`src/rtl/seg7_pkg.sv`:
```
// ---------------------------------------------------------------------------
// seg7_pkg
// Shared constants and helpers for the multiplexed 7-segment counter.
//   DIG_W        : bit width of one BCD digit
//   MMSS_MOD     : default per-digit moduli (MM:SS, digit 0 in the low nibble)
//   SEG7_*       : segment patterns {g,f,e,d,c,b,a}, active-high
//   seg7_decode  : 4-bit digit code -> 7-bit segment pattern
// ---------------------------------------------------------------------------
package seg7_pkg;

    localparam int DIG_W = 4;

    localparam logic [15:0] MMSS_MOD = {4'd6, 4'd10, 4'd6, 4'd10};

    localparam logic [6:0] SEG7_0     = 7'h3F;
    localparam logic [6:0] SEG7_1     = 7'h06;
    localparam logic [6:0] SEG7_2     = 7'h5B;
    localparam logic [6:0] SEG7_3     = 7'h4F;
    localparam logic [6:0] SEG7_4     = 7'h66;
    localparam logic [6:0] SEG7_5     = 7'h6D;
    localparam logic [6:0] SEG7_6     = 7'h7D;
    localparam logic [6:0] SEG7_7     = 7'h07;
    localparam logic [6:0] SEG7_8     = 7'h7F;
    localparam logic [6:0] SEG7_9     = 7'h6F;
    localparam logic [6:0] SEG7_BLANK = 7'h00;

    // Codes above 9 cannot occur because every digit modulus is at most 10;
    // they map to blank so a corrupted digit shows nothing rather than junk.
    function automatic logic [6:0] seg7_decode(input logic [DIG_W-1:0] code);
        logic [6:0] pat;
        case (code)
            4'd0:    pat = SEG7_0;
            4'd1:    pat = SEG7_1;
            4'd2:    pat = SEG7_2;
            4'd3:    pat = SEG7_3;
            4'd4:    pat = SEG7_4;
            4'd5:    pat = SEG7_5;
            4'd6:    pat = SEG7_6;
            4'd7:    pat = SEG7_7;
            4'd8:    pat = SEG7_8;
            4'd9:    pat = SEG7_9;
            default: pat = SEG7_BLANK;
        endcase
        return pat;
    endfunction

endpackage

```
`src/rtl/mod_digit.sv`:
```
// ---------------------------------------------------------------------------
// mod_digit
// One modulo-MOD up/down digit of a ripple-carry digit chain.
//   clk, rst    : clock, asynchronous active-high reset (value -> 0)
//   clr         : synchronous clear (value -> 0), dominates stepping
//   en          : digit chain enable (counter running)
//   down        : 0 = count up, 1 = count down
//   carry_in    : step request from the previous digit (or the tick)
//   value       : current digit value, 0..MOD-1
//   carry_out   : this step rolls over (up) or borrows (down)
// ---------------------------------------------------------------------------
module mod_digit
    import seg7_pkg::*;
#(
    parameter int MOD = 10
)(
    input  logic             clk,
    input  logic             rst,
    input  logic             clr,
    input  logic             en,
    input  logic             down,
    input  logic             carry_in,
    output logic [DIG_W-1:0] value,
    output logic             carry_out
);

    localparam logic [DIG_W-1:0] TOP = DIG_W'(MOD - 1);

    logic [DIG_W-1:0] r_value;
    logic             w_step;

    assign w_step    = en & carry_in;
    // Combinational so a whole chain of digits updates on the same edge.
    assign carry_out = w_step & (down ? (r_value == '0) : (r_value == TOP));
    assign value     = r_value;

    always_ff @(posedge clk or posedge rst) begin
        if (rst) begin
            r_value <= '0;
        end else if (clr) begin
            r_value <= '0;
        end else if (w_step) begin
            if (down) begin
                r_value <= (r_value == '0) ? TOP : r_value - 1'b1;
            end else begin
                r_value <= (r_value == TOP) ? '0 : r_value + 1'b1;
            end
        end
    end

endmodule

```
`src/rtl/mux_7seg_counter.sv`:
```
// ---------------------------------------------------------------------------
// mux_7seg_counter
// Mixed-radix up/down event counter with a time-multiplexed 7-segment driver.
//   clk, rst : clock, asynchronous active-high reset
//   start    : begin/resume counting (ignored while stop or clear is high)
//   stop     : pause counting, value held
//   clear    : synchronous zero of all digits and the prescaler
//   down     : count direction, 1 = down
//   bcd      : all digit values, digit 0 in [3:0]
//   running  : counter is running
//   wrap     : one-cycle pulse after a full rollover/borrow
//   seg      : segments {g,f,e,d,c,b,a} of the currently scanned digit
//   dig_en   : one-hot enable of the currently scanned digit
// ---------------------------------------------------------------------------
module mux_7seg_counter
    import seg7_pkg::*;
#(
    parameter int                          NUM_DIGITS = 4,
    parameter logic [DIG_W*NUM_DIGITS-1:0] DIGIT_MOD  = MMSS_MOD,
    parameter int                          CLK_DIV    = 1,
    parameter int                          SCAN_DIV   = 4,
    parameter int                          BLANK_LZ   = 0
)(
    input  logic                          clk,
    input  logic                          rst,
    input  logic                          start,
    input  logic                          stop,
    input  logic                          clear,
    input  logic                          down,
    output logic [DIG_W*NUM_DIGITS-1:0]   bcd,
    output logic                          running,
    output logic                          wrap,
    output logic [6:0]                    seg,
    output logic [NUM_DIGITS-1:0]         dig_en
);

    localparam int PW = (CLK_DIV > 1)    ? $clog2(CLK_DIV)    : 1;
    localparam int SW = (SCAN_DIV > 1)   ? $clog2(SCAN_DIV)   : 1;
    localparam int IW = (NUM_DIGITS > 1) ? $clog2(NUM_DIGITS) : 1;

    localparam logic [PW-1:0] PRESC_TOP = PW'(CLK_DIV - 1);
    localparam logic [SW-1:0] SCAN_TOP  = SW'(SCAN_DIV - 1);
    localparam logic [IW-1:0] IDX_TOP   = IW'(NUM_DIGITS - 1);

    // Illegal parameter sets stop elaboration.
    if (NUM_DIGITS < 1 || NUM_DIGITS > 8) begin : g_bad_num_digits
        $error("mux_7seg_counter: NUM_DIGITS must be in 1..8");
    end
    if (CLK_DIV < 1) begin : g_bad_clk_div
        $error("mux_7seg_counter: CLK_DIV must be >= 1");
    end
    if (SCAN_DIV < 1) begin : g_bad_scan_div
        $error("mux_7seg_counter: SCAN_DIV must be >= 1");
    end

    logic                        r_running;
    logic                        r_wrap;
    logic [PW-1:0]               r_presc;
    logic [SW-1:0]               r_scan_tmr;
    logic [IW-1:0]               r_scan_idx;

    logic                        w_tick;
    logic [NUM_DIGITS:0]         w_carry;
    logic [DIG_W*NUM_DIGITS-1:0] w_bcd;
    logic [NUM_DIGITS-1:0]       w_lz;
    logic [DIG_W-1:0]            w_cur_digit;
    logic                        w_cur_lz;
    logic                        w_blank;

    assign w_tick     = r_running & (r_presc == PRESC_TOP);
    assign w_carry[0] = w_tick;

    // Digit chain: each digit steps when everything below it rolls over.
    for (genvar i = 0; i < NUM_DIGITS; i++) begin : g_digit
        localparam int MOD_I = int'(DIGIT_MOD[DIG_W*i +: DIG_W]);
        if (MOD_I < 2 || MOD_I > 10) begin : g_bad_mod
            $error("mux_7seg_counter: every DIGIT_MOD nibble must be in 2..10");
        end
        mod_digit #(
            .MOD       (MOD_I)
        ) u_digit (
            .clk       (clk),
            .rst       (rst),
            .clr       (clear),
            .en        (r_running),
            .down      (down),
            .carry_in  (w_carry[i]),
            .value     (w_bcd[DIG_W*i +: DIG_W]),
            .carry_out (w_carry[i+1])
        );
    end

    // Control: clear > stop > start. clear leaves the run state alone.
    always_ff @(posedge clk or posedge rst) begin
        if (rst) begin
            r_running <= 1'b0;
            r_wrap    <= 1'b0;
            r_presc   <= '0;
        end else begin
            // A rollover swallowed by clear is not reported.
            r_wrap <= w_carry[NUM_DIGITS] & ~clear;

            if (clear) begin
                r_presc <= '0;
            end else if (start && !stop && !r_running) begin
                // Fresh start: the first tick lands CLK_DIV edges later.
                r_presc <= '0;
            end else if (r_running) begin
                r_presc <= w_tick ? '0 : r_presc + 1'b1;
            end

            if (!clear) begin
                if (stop) begin
                    r_running <= 1'b0;
                end else if (start) begin
                    r_running <= 1'b1;
                end
            end
        end
    end

    // Display scan runs regardless of the count state.
    always_ff @(posedge clk or posedge rst) begin
        if (rst) begin
            r_scan_tmr <= '0;
            r_scan_idx <= '0;
        end else if (r_scan_tmr == SCAN_TOP) begin
            r_scan_tmr <= '0;
            r_scan_idx <= (r_scan_idx == IDX_TOP) ? '0 : r_scan_idx + 1'b1;
        end else begin
            r_scan_tmr <= r_scan_tmr + 1'b1;
        end
    end

    // w_lz[i] is set when digit i and every digit above it are zero.
    always_comb begin
        w_lz = '0;
        w_lz[NUM_DIGITS-1] = (w_bcd[DIG_W*(NUM_DIGITS-1) +: DIG_W] == '0);
        for (int i = NUM_DIGITS - 2; i >= 0; i--) begin
            w_lz[i] = w_lz[i+1] & (w_bcd[DIG_W*i +: DIG_W] == '0);
        end
    end

    always_comb begin
        w_cur_digit = '0;
        w_cur_lz    = 1'b0;
        for (int i = 0; i < NUM_DIGITS; i++) begin
            if (r_scan_idx == IW'(i)) begin
                w_cur_digit = w_bcd[DIG_W*i +: DIG_W];
                w_cur_lz    = w_lz[i];
            end
        end
    end

    // Digit 0 is never blanked so an all-zero value still shows "0".
    assign w_blank = (BLANK_LZ != 0) && (r_scan_idx != '0) && w_cur_lz;

    assign seg     = w_blank ? SEG7_BLANK : seg7_decode(w_cur_digit);
    assign dig_en  = NUM_DIGITS'(1) << r_scan_idx;
    assign bcd     = w_bcd;
    assign running = r_running;
    assign wrap    = r_wrap;

endmodule

```
`config.mk`:
```
export PLATFORM = ihp-sg13g2
export DESIGN_NAME = mux_7seg_counter
export DESIGN_NICKNAME = d
export VERILOG_FILES = /design/src/rtl/seg7_pkg.sv /design/src/rtl/mod_digit.sv /design/src/rtl/mux_7seg_counter.sv
export SDC_FILE = /design/constraint.sdc
export NUM_CORES = 1
export LEC_CHECK = 0
export BUFFER_PORTS_ARGS = -buffer_cell sg13g2_buf_2
export CAP_MARGIN = 20
export CORE_ASPECT_RATIO = 0.7
export CORE_MARGIN = 24
export CORE_UTILIZATION = 50
export CTS_CLUSTER_DIAMETER = 100
export DETAILED_ROUTE_END_ITERATION = 8
export GPL_ROUTABILITY_DRIVEN = 0
export PLACE_DENSITY = 0.72
export SYNTH_ARGS = -nofsm -noshare
export SYNTH_HDL_FRONTEND = slang
export SYNTH_HIERARCHICAL = 1
export SYNTH_SLANG_ARGS = --single-unit
```
`constraint.sdc`:
```
create_clock -name clk -period 5.2 [get_ports clk]
set_input_delay 0.78 -clock clk [delete_from_list [all_inputs] [get_ports clk]]
set_output_delay 0.78 -clock clk [all_outputs]
set_load 0.005 [all_outputs]
```
==> impl_metrics.ini, run 1 <==
[sta]
drv_fanout = 0
min_period_over_period = 0.529
grt_setup_unrepaired = false
setup_ws_ns = 2.45
slew-limit-headroom = 0.919
timing.final.crit_period_ns = 2.75
worst_slew_pin_slew_ns = 0.203
slew_violations = 0
hold_viol = 0
setup_viol = 0
clock.fmax_ghz = 0.364
finalSetupTns_ns = 0
clock_skew_ns = 0.00501

[setup_path]
worst-r2r-cell-count = 11
critical_path.max_fanout = 8
cp-start-kind = input port
worst-r2r-setup-slack_ns = 2.95
crit_family = simple AND/OR/NAND/NOR gates
cp_slowest_cell = nor4_1
critPathCaptureType = flop
cp_cell_sequence = buf_2, buf_1, buf_1, nand2b_2, nor2_1, a21oi_1, nor4_1, nand2_2, nor4_1, nand2_2, nor4_1, nand2_2, nor4_1, a21oi_1, a21oi_1
r2r-start = running
cp_data_required_time_ns = 5.27
cpMostUsedCell = nor4_1
path_class = input port to flop
crit_buf_inv = 3
critPathArrivalTime_ns = 2.82
reg2reg_to = g_digit[3].u_digit/value[3]
max_stage_delay_ns = 0.23

[floorplanning]
ioPinCount = 35
start_util = 0.527
core_um2 = 6200
die_area_um2 = 16700
nWellTaps = 0
fp.dieH_um = 116
die_w_um = 145
std_cell_rows = 17

[placed_design]
place_inst = 259
place_area_um2 = 3520
dp_hpwl_um = 4840
dpl_worst_slack_ns = 2.32
portBuffers = 34

[synthesis]
synth_cell_types = 32
synth_seq_area_share = 0.345
syn_inst = 212
synthDominantCellAreaShare = 0.345
synth-seq-cells = 23
netlist_area_um2 = 3270
synth_flop_cell = dfrbpq_1
yosysWarningCount = 7
synthesis.nets = 218
avgSynthCellArea_um2 = 15.4
synth_area_leaders = dfrbpq_1 (34%), mux4_1 (4.7%), a21oi_1 (4.2%), buf_16 (4.2%), o21ai_1 (4.2%)
yosysTopAreaCell = dfrbpq_1

[final_layout]
num-fill-cells = 346
fin_cells = 265
antenna_cells = 0
area_delta_synth_final_pct = 9.99
drive_gt1_frac = 0.211
final_area_um2 = 3590
final_nets = 272

[clocking]
cts_buffers = 5
cts_resized = 0
postCtsSetupRepairBufs = 0
clock_latency_ns = 0.19
cts_tree = built
htreeDepth = 2
path_clk_slew_ns = 0.04
holdBufCountCts = 0
cts_max_path_buffers = 2
cts_sinks = 23
clockRootBuffer = buf_4

[pwr]
total_power_mw = 0.373
p_leak_nw = 180
ir_drop_v = 0.000637
power_density_nw_per_um2 = 104

[global_route]
grt_pass1_vias = 1720
grt_max_degree = 9
grt_pass1_wl_um = 10100
antenna_found_initial = 0
overflow = 0
track_usage = 0.0511

[worst_hold_path]
worstHoldPathType = flop to flop
hold_path_end = r_presc
min_from = r_presc
whs_path_depth = 2

[detailed_routing]
route.detailed.drc = 0
vias = 1603
vias_per_cell = 6.05
wl_um = 6190
dr.first_iter.drc_count = 188
drtPass1Iterations = 4
ant_nets = 0
wl_per_cell_um = 23.4

[run_status]
status = completed

[job]
maxCapViolations = 0
## registers in the layout, indices dropped and copies added, names as in the netlist
name / cells
g_digit.u_digit/value: 16
r_presc: 1
r_scan_idx: 2
r_scan_tmr: 2
running: 1
wrap: 1
## cell usage after synthesis (4+ instances only)
cell	instances
xnor2_1	7
nand3b_1	4
inv_1	18
nand2_1	9
nor4_1	7
nand2b_1	8
or4_1	4
a221oi_1	4
o21ai_1	15
xor2_1	9
nand2_2	4
dfrbpq_1	23
and2_1	10
nor2b_1	13
nor3_1	8
mux4_1	4
nand2b_2	6
nor2_1	16
a21oi_1	15
## cell type report
cell class,instances,area (µm²),share of cell area
Clock buffer,5,72.6,0.0202
Clock inverter,1,5.44,0.00151
Inverter,18,98.0,0.0273
Multi-Input combinational cell,165,1850,0.513
Sequential cell,23,1130,0.313
Timing Repair Buffer,53,446,0.124
## placed cells by master, fill, tap and decap left out
cell	instances
buf_1	19
nor4_1	7
or4_1	4
o21ai_1	15
nor2_2	1
and3_1	2
nand3_1	3
nor2b_1	13
and4_1	2
nor3_2	2
a21oi_2	2
buf_4	5
xor2_1	9
buf_2	34
nand3b_1	4
or2_1	3
a22oi_1	3
xnor2_1	7
dfrbpq_1	23
nand2_2	4
inv_1	19
mux4_1	4
and2_1	10
nor3_1	8
a21oi_1	15
nand2_1	9
nor4_2	2
nand4_1	2
nand2b_2	6
nor2_1	16
a221oi_1	4
nand2b_1	8
## layer usage
metal	share of wire	routed length, µm	track usage
Metal5	0	0	0
Metal4	0.010	63	0
Metal3	0.51	3150	0.0904
Metal2	0.48	2980	0.117
## cell families (layout without fill, tap and decap cells)
group	count (synthesis)	count (layout)	synth area share
muxes	4	4	0.0466
and+or+nand+nor	106	106	0.327
buffers and inverters	24	77	0.0905
xor gates and xnor gates	16	16	0.0711
AOI/OAI and AO/OA	39	39	0.120
DFF	23	23	0.345
## stage by stage
stage / hold slack [ns] / utilization
after detailed placement: 0.269 / 0.567
after CTS: 0.284 / 0.580
after floorplan: 0.255 / -
after global placement: 0.270 / 0.567
final: 0.283 / 0.580
after global routing: 0.305 / 0.580
## worst max path at each step
stage,cells after the start,start,slack (ns),endpoint
2_1_floorplan,12,down,2.96,g_digit[3].u_digit/value[3]
3_3_place_gp,15,down,2.41,g_digit[3].u_digit/value[3]
3_5_place_dp,15,down,2.32,g_digit[3].u_digit/value[3]
4_1_cts,15,down,2.52,g_digit[3].u_digit/value[3]
5_1_grt,15,down,2.27,g_digit[3].u_digit/value[3]
6_report,15,down,2.45,g_digit[3].u_digit/value[3]
## power breakdown
group          switching (mW)  internal, mW  total, mW
combinational          0.0285        0.0236     0.0521
sequential            0.00419         0.243      0.247
clock                  0.0378        0.0360     0.0740
## worst register-to-register path, stage by stage, from the launching register on
cell      delay (ns)
dfrbpq_1        0.30
nor2b_1         0.17
nand2_2         0.14
nor4_1          0.23
nand2_2         0.17
nor4_1          0.20
nand2_2         0.18
nor4_1          0.23
nand2_2         0.18
nor4_1          0.19
a21oi_1         0.06
a21oi_1         0.08
Power figures use the tool's default switching activity.
==> run 2, diff against run 1 <==
- ABC_AREA: default -> 1
- PLACE_DENSITY: 0.72 -> 0.71
- clock period: 5.2 -> 2.57 ns (I/O delays scaled with it)
==> impl_metrics.ini, run 2 <==
[run_status]
status = completed

[setup_path]
cpMostUsedCell = nand2_1
cp-start-kind = flop
max_stage_delay_ns = 0.26
critPathArrivalTime_ns = 1.92
cp_cell_sequence = nor2_2, nand3_1, nand2_1, inv_1, nor3_1, nand2_2, nand2b_1, nor2_1, nand2_1, nor3_1, nand2_2, nor2_1, inv_1, a21oi_1, nand2_1, nand2_1
crit_family = simple AND/OR/NAND/NOR gates
cp_data_required_time_ns = 2.65
cp_slowest_cell = dfrbpq_1
critical_path.max_fanout = 8
worst-r2r-setup-slack_ns = 0.72
crit_buf_inv = 2
critPathCaptureType = flop
path_class = flop to flop

[synthesis]
synth-seq-cells = 23
synth.most_common_cell = nand2_1
synth_seq_area_share = 0.322
synth_cell_types = 24
syn_inst = 296
synthDominantCellAreaShare = 0.322
synth_flop_cell = dfrbpq_1
avgSynthCellArea_um2 = 11.8
synthesis.nets = 302
netlist_area_um2 = 3500
yosysWarningCount = 7
synth_area_leaders = dfrbpq_1 (32%), nand2_1 (16%), inv_1 (6.5%), nand2_2 (6.5%), a21oi_1 (4.9%)
synth_top_cells_by_count = nand2_1 (76), inv_1 (42), dfrbpq_1 (23), nor2_1 (23), nand2_2 (21)
yosysTopAreaCell = dfrbpq_1

[sta]
setup_ws_ns = 0.724
setup_viol = 0
slew_violations = 0
drv_fanout = 0
grt_setup_unrepaired = false
clock.fmax_ghz = 0.542
slew-limit-headroom = 0.916
worst_slew_pin_slew_ns = 0.210
timing.final.crit_period_ns = 1.85
min_period_over_period = 0.718
hold_ws_ns = 0.268
clock_skew_ns = 0.00763
finalSetupTns_ns = 0
hold_viol = 0

[job]
maxCapViolations = 0

[detailed_routing]
dr.first_iter.drc_count = 89
vias = 1881
dr_wl_metal4_um = 101
metal3_length_um = 3570
wl_per_cell_um = 20.8
ant_nets = 0
vias_per_cell = 5.52
wirelength_metal2_um = 3440
route.detailed.drc = 0
wl_um = 7100
drtPass1Iterations = 4

[floorplanning]
ioPinCount = 35
die_w_um = 148
start_util = 0.546
core_um2 = 6420
std_cell_rows = 17
nWellTaps = 0
fp.dieH_um = 118
die_area_um2 = 17500

[pwr]
p_leak_nw = 171
ir_drop_v = 0.00277
power_density_nw_per_um2 = 200
total_power_mw = 0.776

[final_layout]
layout_commonest_cell = nand2_1
drive_gt1_frac = 0.252
num-fill-cells = 389
final_nets = 348
area_delta_synth_final_pct = 10.5
antenna_cells = 0
fin_cells = 341
mostFrequentLayoutCells = nand2_1 (76), inv_1 (43), buf_2 (34), nor2_1 (23), dfrbpq_1 (23)
largest_reg_flops = 16

[worst_hold_path]
worstHoldPathType = flop to flop

[global_route]
track_usage = 0.0582
overflow = 0
grt_max_degree = 9
grt_pass1_wl_um = 11800
antenna_found_initial = 0
grt_pass1_vias = 1959

[placed_design]
dp_hpwl_um = 5740
dpl_worst_slack_ns = 0.794
portBuffers = 34
place_inst = 335

[clocking]
cts_buffers = 5
cts_tree = built
clockRootBuffer = buf_4
cts_resized = 0
htreeDepth = 2
clock_latency_ns = 0.20
path_clk_slew_ns = 0.05
holdBufCountCts = 0
cts_max_path_buffers = 2
cts_sinks = 23
postCtsSetupRepairBufs = 0
[run 2: path summary, 6_finish.rpt]
path / cells past startpoint / from / endpoint
setup / recovery: 16 / g_digit[0].u_digit/value[1] / g_digit[3].u_digit/value[1]
hold / removal: 1 / r_scan_tmr[1] / r_scan_tmr[1]
setup reg to reg: 16 / g_digit[0].u_digit/value[1] / g_digit[3].u_digit/value[1]
hold reg to reg: 1 / r_scan_tmr[1] / r_scan_tmr[1]
max in group asynchronous: 2 / rst / r_scan_tmr[1]
min in group asynchronous: 2 / rst / g_digit[2].u_digit/value[1]
[run 2: cells by family (layout without fill, tap and decap cells)]
group,count (synthesis),count (layout),synth area share
DFF,23,23,0.322
xor gates and xnor gates,9,9,0.0373
AOI/OAI and AO/OA,27,27,0.0730
muxes,2,2,0.0104
buffers and inverters,47,92,0.0922
and+or+nand+nor,188,188,0.466
[run 2: routing by layer]
metal / track usage / share of wire
Metal2: 0.131 / 0.48
Metal3: 0.105 / 0.50
Metal5: 0 / 0
Metal4: 0 / 0.014
[run 2: stage by stage]
step / instance area (µm²) / util
after global routing: 3870 / 0.604
after global placement: 3790 / 0.591
after CTS: 3870 / 0.604
final: 3870 / 0.604
after floorplan: 3500 / -
after detailed placement: 3790 / 0.591
[run 2: final cells by class]
cell class                 count  area [µm²]  share of cell area
clock buffer                   5        72.6              0.0187
inverter                      45         254              0.0656
clock inverter                 1        5.44             0.00141
sequential                    23        1130               0.291
timing repair buffer          41         359              0.0928
multi-input combinational    226        2050               0.530
[run 2: worst reg2reg max path, delay by kind of cell (launching register included)]
family / cells / stage delay, ns
compound gates: 1 / 0.07
buf+inv: 2 / 0.09
simple gates: 13 / 1.31
flops: 1 / 0.26
[run 2: power breakdown]
| group | internal (mW) | switching (mW) |
|---|---|---|
| Sequential | 0.495 | 0.0125 |
| Combinational | 0.0464 | 0.0659 |
| Clock | 0.0731 | 0.0834 |
| Total | 0.614 | 0.162 |
==> run 3, diff against run 2 <==
- ABC_AREA: 1 -> 0
- PLACE_DENSITY: 0.71 -> 0.72
- clock period: 2.57 -> 1.8 ns (I/O delays scaled with it)
==> impl_metrics.ini, run 3 (same netlist as run 1, synthesis figures left out) <==
[run_status]
status = completed

[detailed_routing]
dr_wl_metal4_um = 100
vias_per_cell = 6.06
metal3_length_um = 2980
drtPass1Iterations = 4
vias = 1655
ant_nets = 0
dr.first_iter.drc_count = 128
wirelength_metal2_um = 3400
route.detailed.drc = 0
top_layer = Metal4
wl_per_cell_um = 23.7
wl_um = 6480

[final_layout]
largest_reg_flops = 16
antenna_cells = 0
multi_input_area_um2 = 1860
area_delta_synth_final_pct = 12.2
final_util = 0.591
num-fill-cells = 357
seq_area_um2 = 1130
mostFrequentLayoutCells = buf_2 (34), buf_1 (27), dfrbpq_1 (22), inv_1 (19), nor2_1 (16)
drive_gt1_frac = 0.212
layout_commonest_cell = buf_2
final_nets = 278

[global_route]
antenna_found_initial = 0
overflow = 0
grt_max_degree = 9
grt_pass1_vias = 1642
track_usage = 0.0514
grt_pass1_wl_um = 10300

[setup_path]
max_stage_delay_ns = 0.21
cp_cell_sequence = nand2b_2, nor2_1, a21oi_1, nor4_1, nand2_2, nor4_1, nand2_2, nor4_2, nand2_2, nor4_1, a21oi_1, a21oi_1
cp_data_required_time_ns = 1.87
critPathArrivalTime_ns = 1.70
critical_path.max_fanout = 5
cp-start-kind = flop
critPathCaptureType = flop
cp_slowest_cell = dfrbpq_1
path_class = flop to flop
crit_family = simple AND/OR/NAND/NOR gates
crit_buf_inv = 0

[floorplanning]
start_util = 0.527
fp.dieH_um = 116
die_w_um = 145
nWellTaps = 0
std_cell_rows = 17
core_um2 = 6200
die_area_um2 = 16700
ioPinCount = 35

[clocking]
cts_resized = 0
clockRootBuffer = buf_4
cts_buffers = 5
path_clk_slew_ns = 0.05
htreeDepth = 2
clock_latency_ns = 0.19
cts_tree = built
cts_max_path_buffers = 2
cts_sinks = 23

[pwr]
p_leak_nw = 172
p_seq_frac = 0.647
clock_power_share = 0.210
switching_share = 0.192
switchingPower_mw = 0.211
internal_power_mw = 0.889
ir_drop_v = 0.00331
comb_power_share = 0.143
power_density_nw_per_um2 = 300

[sta]
hold_viol = 0
finalSetupTns_ns = 0
grt_setup_unrepaired = false
setup_viol = 0
clock_skew_ns = 0.00523
worst_slew_pin_slew_ns = 0.217
timing.final.crit_period_ns = 1.63
clock.fmax_ghz = 0.613
min_period_over_period = 0.906
slew_violations = 0
hold_ws_ns = 0.220
slew-limit-headroom = 0.913
drv_fanout = 0

[job]
maxCapViolations = 0

[worst_hold_path]
worstHoldPathType = input port to flop

[placed_design]
portBuffers = 34
dp_hpwl_um = 5120
==> run 3: layout make-up <==
type | instances | share of cell area
timing repair buffer | 59 | 0.134
sequential | 23 | 0.308
multi-input combinational | 165 | 0.506
clock buffer | 7 | 0.0238
clock inverter | 1 | 0.00149
inverter | 18 | 0.0267
==> run 3: routing by layer <==
layer,track usage,vias to the layer above
Metal3,0.0846,17
Metal2,0.126,757
Metal1,-,881
Metal5,0,-
Metal4,0,0
==> run 3: worst register-to-register path: stages, from the launching register on <==
cell and delay (ns):
dfrbpq_1 0.21, nand2b_2 0.13, nor2_1 0.06, a21oi_1 0.04
nor4_1 0.15, nand2_2 0.08, nor4_1 0.18, nand2_2 0.09
nor4_2 0.14, nand2_2 0.11, nor4_1 0.18, a21oi_1 0.06
a21oi_1 0.08
==> run 3: final timing paths <==
check                                             from                           to  slack (ns)  depth (start not counted)
setup reg to reg           g_digit[0].u_digit/value[0]  g_digit[3].u_digit/value[3]        0.17                         12
hold reg to reg                                r_presc                      r_presc        0.28                          2
max in group asynchronous                          rst                      r_presc        1.29                          2
min in group asynchronous                          rst  g_digit[3].u_digit/value[2]        0.41                          2
hold / removal                                    stop                      running        0.22                          2
setup / recovery           g_digit[0].u_digit/value[0]  g_digit[3].u_digit/value[3]        0.17                         12
==> run 3: timing repair <==
action                                  CTS  global route
endpoints found under the hold margin     0             0
endpoints found under the setup margin    0             1
setup buffers                             0             2
hold buffers                              0             0
==> run 3: power groups by stage <==
stage	clock, mW	combinational [mW]	sequential, mW
2_1_floorplan	0	0.108	0.722
3_5_place_dp	0	0.157	0.720
5_1_grt	0.255	0.175	0.712
4_1_cts	0.237	0.158	0.711
3_3_place_gp	0	0.156	0.720
6_report	0.231	0.157	0.711
==> run 3: through the flow <==
step,setup WS [ns],area [µm²],total power [mW],std cells
finish,0.170,3670,1.10,273
floorplan,0.0271,3280,0.830,212
global placement,0.0965,3560,0.876,263
CTS,0.149,3650,1.11,271
detailed placement,0.0464,3560,0.878,263
global route,0.00584,3670,1.14,273
